[config.mk]
export PLATFORM = asap7
export DESIGN_NAME = dat_wait_ctrl_flat
export DESIGN_NICKNAME = d
export VERILOG_FILES = /design/src/rtl/dat_wait_ctrl_pkg.sv /design/src/rtl/dat_wait_ctrl_if.sv /design/src/rtl/dat_wait_ctrl_timeout.sv /design/src/rtl/dat_wait_ctrl.sv /design/src/flat_wrapper.sv
export SDC_FILE = /design/constraint.sdc
export NUM_CORES = 1
export LEC_CHECK = 0
export BUFFER_PORTS_ARGS = -buffer_cell BUFx2_ASAP7_75t_R
export CAP_MARGIN = 0
export CORE_AREA = 0.5 0.5 10.1 14
export CORNER = BC
export CTS_BUF_LIST = BUFx16f_ASAP7_75t_R
export CTS_CLUSTER_DIAMETER = 40
export DETAILED_ROUTE_END_ITERATION = 6
export DIE_AREA = 0 0 10.6 14.5
export GPL_TIMING_DRIVEN = 0
export SLEW_MARGIN = 0
export SYNTH_ARGS = -nofsm -noshare
export SYNTH_HDL_FRONTEND = slang
export SYNTH_SLANG_ARGS = --single-unit
[constraint.sdc]
# times in ps, capacitances in fF
create_clock -name clk_i -period 350 [get_ports clk_i]
set_input_delay 52.5 -clock clk_i [delete_from_list [all_inputs] [get_ports clk_i]]
set_output_delay 52.5 -clock clk_i [all_outputs]
set_load 0.5 [all_outputs]
[src/rtl/dat_wait_ctrl_pkg.sv]
// Shared types and widths for the SD data-line wait controller and its timeout timer.
package dat_wait_pkg;

  localparam int BlockCountWidth   = 16;
  localparam int TimeoutBitsWidth  = 4;
  localparam int TimeoutCountWidth = 29;

  typedef enum logic [1:0] {
    IDLE      = 2'd0,
    RD_WAIT   = 2'd1,
    RD_BLOCK  = 2'd2,
    BUSY_WAIT = 2'd3
  } dat_wait_state_e;

  // A requested count of zero still transfers one block.
  function automatic logic [BlockCountWidth-1:0] initial_blocks(
    input logic [BlockCountWidth-1:0] count
  );
    return (count == '0) ? BlockCountWidth'(1) : count;
  endfunction

  function automatic logic [TimeoutCountWidth-1:0] timeout_limit(
    input logic [TimeoutBitsWidth-1:0] bits
  );
    return TimeoutCountWidth'(1) << ({1'b0, bits} + 5'd13);
  endfunction

endpackage

[src/rtl/dat_wait_ctrl_if.sv]
// Request/status bundle between transfer control, the DAT receiver and the wait controller.
interface dat_wait_ctrl_if;

  logic                                     start_read_i;
  logic                                     start_busy_i;
  logic [dat_wait_pkg::BlockCountWidth-1:0]  block_count_i;
  logic [dat_wait_pkg::TimeoutBitsWidth-1:0] timeout_bits_i;
  logic                                     abort_i;
  logic                                     block_begin_i;
  logic                                     block_done_i;
  logic                                     dat0_i;
  logic                                     busy_o;
  logic [dat_wait_pkg::BlockCountWidth-1:0]  blocks_left_o;
  logic                                     xfer_done_o;
  logic                                     timeout_err_o;

  modport master (
    output start_read_i, start_busy_i, block_count_i, timeout_bits_i,
           abort_i, block_begin_i, block_done_i, dat0_i,
    input  busy_o, blocks_left_o, xfer_done_o, timeout_err_o
  );

  modport slave (
    input  start_read_i, start_busy_i, block_count_i, timeout_bits_i,
           abort_i, block_begin_i, block_done_i, dat0_i,
    output busy_o, blocks_left_o, xfer_done_o, timeout_err_o
  );

endinterface

[src/rtl/dat_wait_ctrl_timeout.sv]
// Data-line timeout timer: counts divided ticks while running and flags 2^(bits+13) ticks.
module dat_timeout
  import dat_wait_pkg::*;
#(
  parameter int ClockDiv = 1
) (
  input  logic                        clk_i,
  input  logic                        rst_ni,
  input  logic                        running_i,
  input  logic [TimeoutBitsWidth-1:0] timeout_bits_i,
  output logic                        timeout_o
);

  localparam int                  DivWidth = (ClockDiv > 1) ? $clog2(ClockDiv) : 1;
  localparam logic [DivWidth-1:0] DivLast  = DivWidth'(ClockDiv - 1);

  logic [DivWidth-1:0]          div_q;
  logic [TimeoutCountWidth-1:0] count_q;
  logic                         tick;

  assign tick      = (div_q == DivLast);
  assign timeout_o = running_i && (count_q >= timeout_limit(timeout_bits_i));

  // Dropping running_i clears both stages so every wait phase starts from zero.
  always_ff @(posedge clk_i or negedge rst_ni) begin
    if (!rst_ni) begin
      div_q   <= '0;
      count_q <= '0;
    end else if (!running_i) begin
      div_q   <= '0;
      count_q <= '0;
    end else begin
      div_q <= tick ? '0 : div_q + 1'b1;
      if (tick && !timeout_o) begin
        count_q <= count_q + 1'b1;
      end
    end
  end

endmodule

[src/rtl/dat_wait_ctrl.sv]
// Sequences read-access and busy waits on the SD data lines and reports
// completion, data timeout and the remaining block count.
module dat_wait_ctrl
  import dat_wait_pkg::*;
#(
  parameter int ClockDiv = 1
) (
  input logic            clk_i,
  input logic            rst_ni,
  dat_wait_ctrl_if.slave bus
);

  dat_wait_state_e              state_q, state_d, prev_q;
  logic [BlockCountWidth-1:0]   blocks_q, blocks_d;
  logic                         xfer_q, xfer_d;
  logic                         terr_q, terr_d;
  logic                         first_cycle;
  logic                         running;
  logic                         timeout;

  dat_timeout #(
    .ClockDiv(ClockDiv)
  ) u_timeout (
    .clk_i          (clk_i),
    .rst_ni         (rst_ni),
    .running_i      (running),
    .timeout_bits_i (bus.timeout_bits_i),
    .timeout_o      (timeout)
  );

  always_ff @(posedge clk_i or negedge rst_ni) begin
    if (!rst_ni) begin
      state_q  <= IDLE;
      prev_q   <= IDLE;
      blocks_q <= '0;
      xfer_q   <= 1'b0;
      terr_q   <= 1'b0;
    end else begin
      state_q  <= state_d;
      prev_q   <= state_q;
      blocks_q <= blocks_d;
      xfer_q   <= xfer_d;
      terr_q   <= terr_d;
    end
  end

  // Card events outrank a coincident timeout; abort outranks everything.
  always_comb begin
    state_d  = state_q;
    blocks_d = blocks_q;
    xfer_d   = 1'b0;
    terr_d   = 1'b0;
    if (bus.abort_i) begin
      state_d  = IDLE;
      blocks_d = '0;
    end else begin
      unique case (state_q)
        IDLE: begin
          if (bus.start_read_i) begin
            state_d  = RD_WAIT;
            blocks_d = initial_blocks(bus.block_count_i);
          end else if (bus.start_busy_i) begin
            state_d = BUSY_WAIT;
          end
        end
        RD_WAIT: begin
          if (bus.block_begin_i) begin
            state_d = RD_BLOCK;
          end else if (timeout) begin
            state_d = IDLE;
            terr_d  = 1'b1;
          end
        end
        RD_BLOCK: begin
          if (bus.block_done_i) begin
            if (blocks_q <= BlockCountWidth'(1)) begin
              state_d  = IDLE;
              blocks_d = '0;
              xfer_d   = 1'b1;
            end else begin
              state_d  = RD_WAIT;
              blocks_d = blocks_q - 1'b1;
            end
          end
        end
        BUSY_WAIT: begin
          if (!first_cycle && bus.dat0_i) begin
            state_d = IDLE;
            xfer_d  = 1'b1;
          end else if (timeout) begin
            state_d = IDLE;
            terr_d  = 1'b1;
          end
        end
        default: state_d = IDLE;
      endcase
    end
  end

  // The entry cycle of a wait phase keeps the timer cleared and masks DAT0.
  always_comb begin
    first_cycle       = (state_q != prev_q);
    running           = ((state_q == RD_WAIT) || (state_q == BUSY_WAIT)) && !first_cycle;
    bus.busy_o        = (state_q != IDLE);
    bus.blocks_left_o = blocks_q;
    bus.xfer_done_o   = xfer_q;
    bus.timeout_err_o = terr_q;
  end

endmodule

[src/flat_wrapper.sv]
// flat-port wrapper written by rule: the top's interface ports become plain ports
module dat_wait_ctrl_flat import dat_wait_pkg::*;
#(
  parameter int ClockDiv = 1
)
  (clk_i, rst_ni, bus_start_read_i, bus_start_busy_i, bus_block_count_i, bus_timeout_bits_i, bus_abort_i, bus_block_begin_i, bus_block_done_i, bus_dat0_i, bus_busy_o, bus_blocks_left_o, bus_xfer_done_o, bus_timeout_err_o);
  dat_wait_ctrl_if bus_i ();
  input logic clk_i;
  input logic rst_ni;
  input wire logic [$bits(bus_i.start_read_i)-1:0] bus_start_read_i;
  input wire logic [$bits(bus_i.start_busy_i)-1:0] bus_start_busy_i;
  input wire logic [$bits(bus_i.block_count_i)-1:0] bus_block_count_i;
  input wire logic [$bits(bus_i.timeout_bits_i)-1:0] bus_timeout_bits_i;
  input wire logic [$bits(bus_i.abort_i)-1:0] bus_abort_i;
  input wire logic [$bits(bus_i.block_begin_i)-1:0] bus_block_begin_i;
  input wire logic [$bits(bus_i.block_done_i)-1:0] bus_block_done_i;
  input wire logic [$bits(bus_i.dat0_i)-1:0] bus_dat0_i;
  output wire logic [$bits(bus_i.busy_o)-1:0] bus_busy_o;
  output wire logic [$bits(bus_i.blocks_left_o)-1:0] bus_blocks_left_o;
  output wire logic [$bits(bus_i.xfer_done_o)-1:0] bus_xfer_done_o;
  output wire logic [$bits(bus_i.timeout_err_o)-1:0] bus_timeout_err_o;
  assign bus_i.start_read_i = bus_start_read_i;
  assign bus_i.start_busy_i = bus_start_busy_i;
  assign bus_i.block_count_i = bus_block_count_i;
  assign bus_i.timeout_bits_i = bus_timeout_bits_i;
  assign bus_i.abort_i = bus_abort_i;
  assign bus_i.block_begin_i = bus_block_begin_i;
  assign bus_i.block_done_i = bus_block_done_i;
  assign bus_i.dat0_i = bus_dat0_i;
  assign bus_busy_o = bus_i.busy_o;
  assign bus_blocks_left_o = bus_i.blocks_left_o;
  assign bus_xfer_done_o = bus_i.xfer_done_o;
  assign bus_timeout_err_o = bus_i.timeout_err_o;
  dat_wait_ctrl #(.ClockDiv(ClockDiv)) u_core (.clk_i(clk_i), .rst_ni(rst_ni), .bus(bus_i));
endmodule
==> results_dict.tcl, run 1 <==
set metrics [dict create \
    drtIter0Drc 91 \
    vias 4353 \
    hold_class "in2reg" \
    p_total_uw 911.5 \
    cts_setup_buffers 0 \
    final_cell_mix "70 x BUFx2, 54 x INVx1, 51 x DFFASRHQNx1, 51 x TIEHIx1, 31 x OR3x1" \
    hold_viol 0 \
    yosysTopAreaCell "DFFASRHQNx1" \
    cts_tree "done" \
    max_stage_delay_ps 53 \
    syn_inst 405 \
    status "finished, final reports clean" \
    path_clk_slew_ps 11 \
    timing.hold.ws_ps 33.54 \
    r2r_start "u_core.u_timeout.count_q[0]$_DFFE_PN0P_" \
    numCtsBuffers 5 \
    place_inst 599 \
    ff2ff_path_depth 8 \
    clk_path_buf_depth 2 \
    wl_mm 1.162 \
    dieHeight_um 14.50 \
    min_period_ps 325.7 \
    cts_resized 0 \
    reg2reg_to "u_core.u_timeout.count_q[17]$_DFFE_PN0P_" \
    dieArea_um2 153.7 \
    cp.arrival_ps 345 \
    avgSynthCellArea_um2 0.1349 \
    grt_pass1_wl_mm 1.876 \
    drc 0 \
    synth_top_flop_cell "DFFASRHQNx1" \
    tightest_slew_ps 184.6 \
    fillers 711 \
    syn_area_um2 54.63 \
    die_width_um 10.60 \
    setup_tns_ps 0 \
    htree_levels 2 \
    area_delta_synth_final_pct 18.66 \
    fmax_ghz 3.070 \
    clk_latency_ps 33 \
    skew_ps 2.537 \
    yosys_warnings 1 \
    numClockSinks 51 \
    io_buffer_count 46 \
    ir_worst_vdd_mv 4.571 \
    drive_gt1_share_pct 30.45 \
    startpoint_type "flip-flop" \
    place.gp.congestion 0.5532 \
    via_per_inst 7.171 \
    ios 47 \
    num_antenna_cells 0 \
    post-route-period-util_pct 93.07 \
    cp_max_fo 6 \
    async_flop_share_pct 100.0 \
    maxSlewViolCount 0 \
    cap_violations 0 \
    drt-wirelength-per-cell_um 1.914 \
    power_per_cell_area_mw_per_mm2 14060 \
    drt_pass1_iterations 4 \
    crit_required_ps 369 \
    slew_headroom_pct 42.30 \
    cpMaxStageDelayCell "DFFASRHQNx1" \
    crit_path_end "u_core.u_timeout.count_q[17]$_DFFE_PN0P_" \
    ctsHoldBuffers 0 \
    grt-ovfl-total 0 \
    final_common_cell "BUFx2" \
    grt_pass1_vias 4138 \
    ys_seq_area_share_pct 35.39 \
    root_buffer "BUFx16f" \
    final_net_count 536 \
    hpwl_um 885.3 \
    crit_type "reg2reg" \
    num_rows 49 \
    startpoint "u_core.u_timeout.count_q[0]$_DFFE_PN0P_" \
    ys_ff_latch 51 \
    final_cell_count_no_fill 607 \
    setup_viol 0 \
    r2r_slack_ps 24 \
    grt_usage_pct 9.429 \
    postRouteAntennaNets 0 \
    p_leak_nw 31.87 \
    cp-end-kind "flip-flop" \
    crit_chain "OR5x1 -> OR4x1 -> OR4x2 -> OR4x2 -> OR2x2 -> OR3x1 -> OAI21x1 -> AND3x2" \
    netlist_top_cells_area "DFFASRHQNx1 35%, AO31x2 5.1%, OR3x1 5.0%" \
    grt_start_max_net_pins 52 \
    rsz0062_at_grt "no" \
    fp.coreArea_um2 126.5 \
    initial_core_util_pct 43.20 \
    synthDistinctLibCells 36 \
    critPathMostFrequentCell "OR4x2" \
    synth_top_cell_area_share_pct 35.39 \
]
==> final cells by class <==
type | instances | area (um^2) | area share, %
clock buffer | 5 | 1.604 | 2.474
multi-input combinational | 275 | 31.07 | 47.93
tie | 51 | 2.231 | 3.441
timing repair buffer | 46 | 3.353 | 5.173
inverter | 53 | 2.318 | 3.576
buffer | 25 | 1.866 | 2.879
tap | 98 | 2.858 | 4.408
sequential | 51 | 19.33 | 29.82
clock inverter | 3 | 0.1895 | 0.2924
==> cells in the mapped netlist (all sizes together) (7+ instances only) <==
library cell	count
OAI21	16
AND4	12
NAND2	15
XNOR2	8
OR4	17
INV	53
AO32	7
AND2	13
OAI22	9
OA21	11
AOI21	9
NOR2	13
OR3	31
AND5	7
AO31	12
DFFASRHQN	51
AND3	21
AOI22	9
BUF	25
OA211	19
AO21	21
==> sequential cells by signal, indices dropped and copies added (netlist names) <==
register                  flops
u_core.state_q                2
u_core.bus.xfer_done_o        1
u_core.bus.blocks_left_o     16
u_core.u_timeout.count_q     29
u_core.prev_q                 2
u_core.bus.timeout_err_o      1
==> where the power goes <==
group,leakage (nW),internal (mW),switching [mW]
combinational,24.9,0.213,0.237
clock,1.74,0.133,0.0851
sequential,5.23,0.198,0.0450
==> worst max-delay path, delay by kind of cell, from the launching register on <==
| kind | cells | cell delay [ps] |
|---|---|---|
| compound gates | 1 | 10 |
| flops | 1 | 53 |
| simple gates | 7 | 246 |
==> worst min path at each step <==
stage / start / end / slack, ps / cells past startpoint
floorplan: rst_ni / u_core.bus.blocks_left_o[0]$_DFFE_PN0P_ / 36 / 0
global placement: u_core.bus.blocks_left_o[2]$_DFFE_PN0P_ / u_core.bus.blocks_left_o[2]$_DFFE_PN0P_ / 44 / 1
detailed placement: u_core.bus.blocks_left_o[2]$_DFFE_PN0P_ / u_core.bus.blocks_left_o[2]$_DFFE_PN0P_ / 44 / 1
CTS: bus_block_count_i[9] / u_core.bus.blocks_left_o[9]$_DFFE_PN0P_ / 34 / 3
global route: bus_block_count_i[15] / u_core.bus.blocks_left_o[15]$_DFFE_PN0P_ / 34 / 2
finish: bus_block_count_i[6] / u_core.bus.blocks_left_o[6]$_DFFE_PN0P_ / 34 / 3
==> per-layer routing <==
metal / part of all wire [%] / GRT usage (%) / vias up / wire length, um
M7: 0 / 0 / - / 0
M6: 0 / 0 / 0 / 0
M5: 1.6 / 2.028 / 0 / 19
M4: 5.4 / 1.627 / 20 / 63
M3: 59 / 22.41 / 218 / 682
M2: 34 / 19.03 / 2472 / 397
M1: - / - / 1643 / -
==> stage by stage <==
step | setup WS [ps] | instance area [um^2] | utilization (%)
global route | 17.26 | 64.82 | 51.26
CTS | 24.98 | 64.82 | 51.26
detailed placement | 22.57 | 63.03 | 49.84
finish | 24.26 | 64.82 | 51.26
floorplan | 41.46 | 56.82 | -
global placement | 23.69 | 63.03 | 49.84
==> kinds of logic (layout without fill, tap and decap cells) <==
| logic type | after synthesis | count (layout) | synth area share (%) |
|---|---|---|---|
| simple gates | 142 | 142 | 24.66 |
| compound gates | 123 | 123 | 29.28 |
| buf+inv | 78 | 132 | 7.659 |
| flops | 51 | 51 | 35.39 |
| xor+xnor | 10 | 10 | 2.936 |
| other cells | 1 | 51 | 0.08006 |
(Power assumes the default switching activity.)
==> run 2: changes to the inputs <==
--- a/config.mk
+++ b/config.mk
@@ -7,3 +7,3 @@
 export LEC_CHECK = 0
-export BUFFER_PORTS_ARGS = -buffer_cell BUFx2_ASAP7_75t_R
+export BUFFER_PORTS_ARGS = -buffer_cell BUFx4_ASAP7_75t_R
 export CAP_MARGIN = 0
@@ -16,2 +16,3 @@
 export GPL_TIMING_DRIVEN = 0
+export HOLD_SLACK_MARGIN = 10.0
 export SLEW_MARGIN = 0
==> constraint.sdc (replaced) <==
# times in ps, capacitances in fF
create_clock -name clk_i -period 350 [get_ports clk_i]
set_input_delay 17.5 -clock clk_i [delete_from_list [all_inputs] [get_ports clk_i]]
set_output_delay 17.5 -clock clk_i [all_outputs]
set_load 0.5 [all_outputs]
==> results_dict.tcl, run 2 (synthesis results as in run 1) <==
set metrics [dict create \
    rsz0062_at_grt "no" \
    ff2ff_path_depth 8 \
    vias 4427 \
    hpwl_um 919.7 \
    numClockSinks 51 \
    ios 47 \
    setup_tns_ps 0 \
    holdPathStages 3 \
    hold_viol 0 \
    num_rows 49 \
    final_net_count 549 \
    tightest_slew_ps 118.8 \
    worstHoldEndpoint "u_core.state_q[1]$_DFFE_PN0P_" \
    drt-wirelength-per-cell_um 1.944 \
    largest_register "u_core.u_timeout.count_q" \
    clk_path_buf_depth 2 \
    htree_levels 2 \
    initial_core_util_pct 43.20 \
    cts_resized 0 \
    grt-ovfl-total 0 \
    cp-end-kind "flip-flop" \
    dieHeight_um 14.50 \
    maxSlewViolCount 0 \
    setup_viol 0 \
    post-route-period-util_pct 93.54 \
    grt_pass1_vias 4219 \
    regArea_um2 19.33 \
    io_buffer_count 46 \
    r2r_slack_ps 23 \
    critPathMostFrequentCell "OR4x2" \
    via_per_inst 7.140 \
    fp.coreArea_um2 126.5 \
    slew_headroom_pct 62.87 \
    cts_setup_buffers 0 \
    dieArea_um2 153.7 \
    largest_reg_flops 29 \
    cpMaxStageDelayCell "DFFASRHQNx1" \
    numCtsBuffers 5 \
    area_delta_synth_final_pct 22.87 \
    die_width_um 10.60 \
    drt_pass1_iterations 4 \
    cp_max_fo 10 \
    crit_required_ps 368 \
    hold_class "in2reg" \
    hold_path_startpoint "bus_block_done_i" \
    placed_area_um2 64.37 \
    cts_tree "done" \
    crit_type "reg2reg" \
    drive_gt1_share_pct 32.18 \
    drtIter0Drc 85 \
    max_stage_delay_ps 53 \
    final_common_cell "INVx1" \
    p_total_uw 941.6 \
    m3_length_um 712 \
    startpoint_type "flip-flop" \
    cap_violations 0 \
    crit_chain "OR5x1 -> OR4x1 -> OR4x2 -> OR4x2 -> NOR2x2 -> BUFx4f -> AO31x2 -> OA211x2" \
    stdcell_area_um2 67.13 \
    path_clk_slew_ps 10 \
    power_per_cell_area_mw_per_mm2 14030 \
    multi_input_comb_area_um2 31.07 \
    root_buffer "BUFx16f" \
    wl_m4_um 57 \
    fillers 740 \
    grt_usage_pct 9.845 \
    p_leak_nw 33.91 \
    clk_latency_ps 34 \
    grt_start_max_net_pins 52 \
    final_cell_count_no_fill 620 \
    num_antenna_cells 0 \
    wl_m2_um 411 \
    grt_pass1_wl_mm 1.954 \
    fmax_ghz 3.055 \
    ir_worst_vdd_mv 3.726 \
    min_period_ps 327.4 \
    status "finished, final reports clean" \
    skew_ps 2.968 \
    r2r_start "u_core.u_timeout.count_q[0]$_DFFE_PN0P_" \
    reg2reg_to "u_core.u_timeout.count_q[25]$_DFFE_PN0P_" \
    place.gp.congestion 0.5452 \
    place_inst 599 \
    final_cell_mix "54 x INVx1, 51 x DFFASRHQNx1, 51 x TIEHIx1" \
    drc 0 \
    wl_mm 1.205 \
    postRouteAntennaNets 0 \
    cp.arrival_ps 345 \
]
==> run 2: cell count changes in the layout (fill, tap and decap cells not counted) <==
cell,previous run,this run
BUFx4,0,46
BUFx2,70,37
INVx4,1,0
INVx5,0,1
==> run 2: layer usage <==
layer,track usage (%),up-vias,share of wire [%]
M2,18.96,2530,34
M1,-,1669,-
M7,0,-,0
M4,1.813,27,4.7
M6,0,0,0
M5,2.242,0,1.9
M3,23.93,201,59
==> run 2: worst max-delay path by stage <==
stage	start	endpoint	slack [ps]
after floorplan	u_core.u_timeout.count_q[0]$_DFFE_PN0P_	u_core.u_timeout.count_q[17]$_DFFE_PN0P_	41
after global placement	u_core.u_timeout.count_q[0]$_DFFE_PN0P_	u_core.u_timeout.count_q[17]$_DFFE_PN0P_	27
after detailed placement	u_core.u_timeout.count_q[0]$_DFFE_PN0P_	u_core.u_timeout.count_q[17]$_DFFE_PN0P_	25
after CTS	u_core.u_timeout.count_q[0]$_DFFE_PN0P_	u_core.u_timeout.count_q[24]$_DFFE_PN0P_	24
after global routing	u_core.u_timeout.count_q[0]$_DFFE_PN0P_	u_core.u_timeout.count_q[24]$_DFFE_PN0P_	16
final	u_core.u_timeout.count_q[0]$_DFFE_PN0P_	u_core.u_timeout.count_q[25]$_DFFE_PN0P_	23
==> run 2: layout make-up <==
| type | count | share of cell area, % |
|---|---|---|
| clock inverters | 3 | 0.3041 |
| flip-flops and latches | 51 | 28.80 |
| repair buffers | 59 | 8.406 |
| tie cells | 51 | 3.323 |
| clock buffers | 5 | 2.389 |
| plain buffers | 25 | 2.780 |
| multi-input cells | 275 | 46.29 |
| inverters | 53 | 3.454 |
| well taps | 98 | 4.257 |
==> run 2: repair_timing <==
action / 4_1_cts / 5_1_grt
hold buffers: 12 / 1
setup endpoints to repair: 0 / 0
hold endpoints to repair: 48 / 2
==> run 2: worst max-delay path, delay by kind of cell (launching register included) <==
kind	cells	cell delay, ps
DFF	1	53
and+or+nand+nor	5	192
buffers and inverters	1	24
AOI/OAI and AO/OA	2	38
==> run 2: metrics by stage <==
stage                     setup slack [ps]  hold slack [ps]  utilization [%]
after floorplan                      41.46           0.5965                -
after global placement               26.73            34.43            50.91
after detailed placement             25.30            36.10            50.91
after CTS                            24.00            11.27            53.03
after global routing                 16.25            11.89            53.08
final                                22.63            11.83            53.08
==> run 2: power by group <==
part	internal, mW	total, mW	switching [mW]
Clock	0.134	0.222	0.0880
Sequential	0.197	0.242	0.0449
Combinational	0.239	0.477	0.238
==> run 3: changes to the inputs <==
- RECOVER_POWER: not set -> 100
==> results_dict.tcl, run 3 (synthesis results as in run 1) <==
set metrics [dict create \
    status "finished, final reports clean" \
    io_buffer_count 46 \
    multi_input_comb_area_um2 31.04 \
    vias 4420 \
    final_common_cell "INVx1" \
    switchingPower_uw 370.7 \
    clock_power_share_pct 23.6 \
    final_util_pct 53.04 \
    slew_headroom_pct 41.54 \
    cp-end-kind "flip-flop" \
    largest_reg_flops 29 \
    ir_worst_vdd_mv 3.726 \
    grt_start_max_net_pins 52 \
    grt_pass1_vias 4219 \
    num_rows 49 \
    skew_ps 2.946 \
    cts_resized 0 \
    initial_core_util_pct 43.20 \
    drt_pass1_iterations 4 \
    crit_required_ps 368 \
    fp.coreArea_um2 126.5 \
    path_clk_slew_ps 10 \
    p_leak_nw 33.78 \
    clk_latency_ps 34 \
    tightest_slew_ps 187.1 \
    hold_class "in2reg" \
    grt-ovfl-total 0 \
    cp_max_fo 10 \
    setup_tns_ps 0 \
    p_int_uw 570.7 \
    drtIter0Drc 77 \
    hold_viol 0 \
    startpoint "u_core.u_timeout.count_q[0]$_DFFE_PN0P_" \
    clk_path_buf_depth 2 \
    hpwl_um 919.7 \
    root_buffer "BUFx16f" \
    setup_viol 0 \
    numClockSinks 51 \
    cts_setup_buffers 0 \
    cts_tree "done" \
    rsz0062_at_grt "no" \
    area_delta_synth_final_pct 22.77 \
    final_net_count 549 \
    startpoint_type "flip-flop" \
    ctsHoldBuffers 12 \
    regArea_um2 19.33 \
    die_width_um 10.60 \
    postRouteAntennaNets 0 \
    post-route-period-util_pct 95.20 \
    wl_mm 1.203 \
    place.gp.congestion 0.5452 \
    hold_path_startpoint "bus_block_done_i" \
    dieHeight_um 14.50 \
    fmax_ghz 3.001 \
    power_frac_seq_pct 25.7 \
    grt_usage_pct 9.845 \
    drc 0 \
    largest_register "u_core.u_timeout.count_q" \
    ios 47 \
    cp.arrival_ps 351 \
    min_period_ps 333.2 \
    switching_share_pct 39.38 \
    via_per_inst 7.129 \
    crit_type "reg2reg" \
    dieArea_um2 153.7 \
    grt_pass1_wl_mm 1.954 \
    numCtsBuffers 5 \
    r2r_start "u_core.u_timeout.count_q[0]$_DFFE_PN0P_" \
    comb_power_share_pct 50.7 \
    final_cell_mix "54 x INVx1, 51 x DFFASRHQNx1, 51 x TIEHIx1" \
    htree_levels 2 \
    drt-wirelength-per-cell_um 1.940 \
    power_per_cell_area_mw_per_mm2 14040 \
    maxSlewViolCount 0 \
    fillers 740 \
    num_antenna_cells 0 \
    drive_gt1_share_pct 31.80 \
    cap_violations 0 \
]
run 3: critical path: stages (launching register included):
cell	delay (ps)
DFFASRHQNx1	53
OR5x1	49
OR4x1	42
OR4x1	44
OR4x1	45
NOR2x2	19
BUFx4f	24
AO31x2	18
OA211x2	19
run 3: per-layer routing:
metal  part of all wire [%]  track usage [%]  wire length, um
M4                      4.7            1.813               56
M5                      1.9            2.242               23
M7                        0                0                0
M2                       34            18.96              412
M3                       59            23.93              711
M6                        0                0                0
run 3: worst paths after layout:
check | endpoint | slack (ps) | depth (start not counted)
setup reg to reg | u_core.u_timeout.count_q[25]$_DFFE_PN0P_ | 17 | 8
hold / removal | u_core.state_q[1]$_DFFE_PN0P_ | 12 | 3
hold reg to reg | u_core.bus.blocks_left_o[2]$_DFFE_PN0P_ | 46 | 1
min in group asynchronous | u_core.bus.blocks_left_o[0]$_DFFE_PN0P_ | 36 | 3
max in group asynchronous | u_core.u_timeout.count_q[25]$_DFFE_PN0P_ | 267 | 3
setup / recovery | u_core.u_timeout.count_q[25]$_DFFE_PN0P_ | 17 | 8
run 3: cell type report:
class	instances	share of cell area (%)
multi-input cells	275	46.28
flip-flops and latches	51	28.83
repair buffers	59	8.370
well taps	98	4.261
inverters	53	3.457
tie cells	51	3.326
plain buffers	25	2.783
clock buffers	5	2.391
clock inverters	3	0.3043
run 3: metrics by stage:
stage / hold WS (ps) / setup WS (ps) / instance area, um^2 / std cells / total power, mW
final: 11.87 / 16.78 / 67.07 / 620 / 0.9414
after global routing: 11.89 / 9.990 / 67.07 / 620 / 0.9720
after CTS: 11.27 / 24.00 / 67.05 / 619 / 0.9453
after detailed placement: 36.10 / 25.30 / 64.37 / 599 / 0.7185
after global placement: 34.43 / 26.73 / 64.37 / 599 / 0.7169
after floorplan: 0.5965 / 41.46 / 56.82 / 455 / 0.6057
run 3: power by group through the flow:
stage	clock, mW	combinational [mW]	sequential, mW
3_3_place_gp	0	0.472	0.245
2_1_floorplan	0	0.367	0.239
3_5_place_dp	0	0.473	0.246
6_report	0.222	0.477	0.242
5_1_grt	0.230	0.497	0.245
4_1_cts	0.225	0.478	0.243
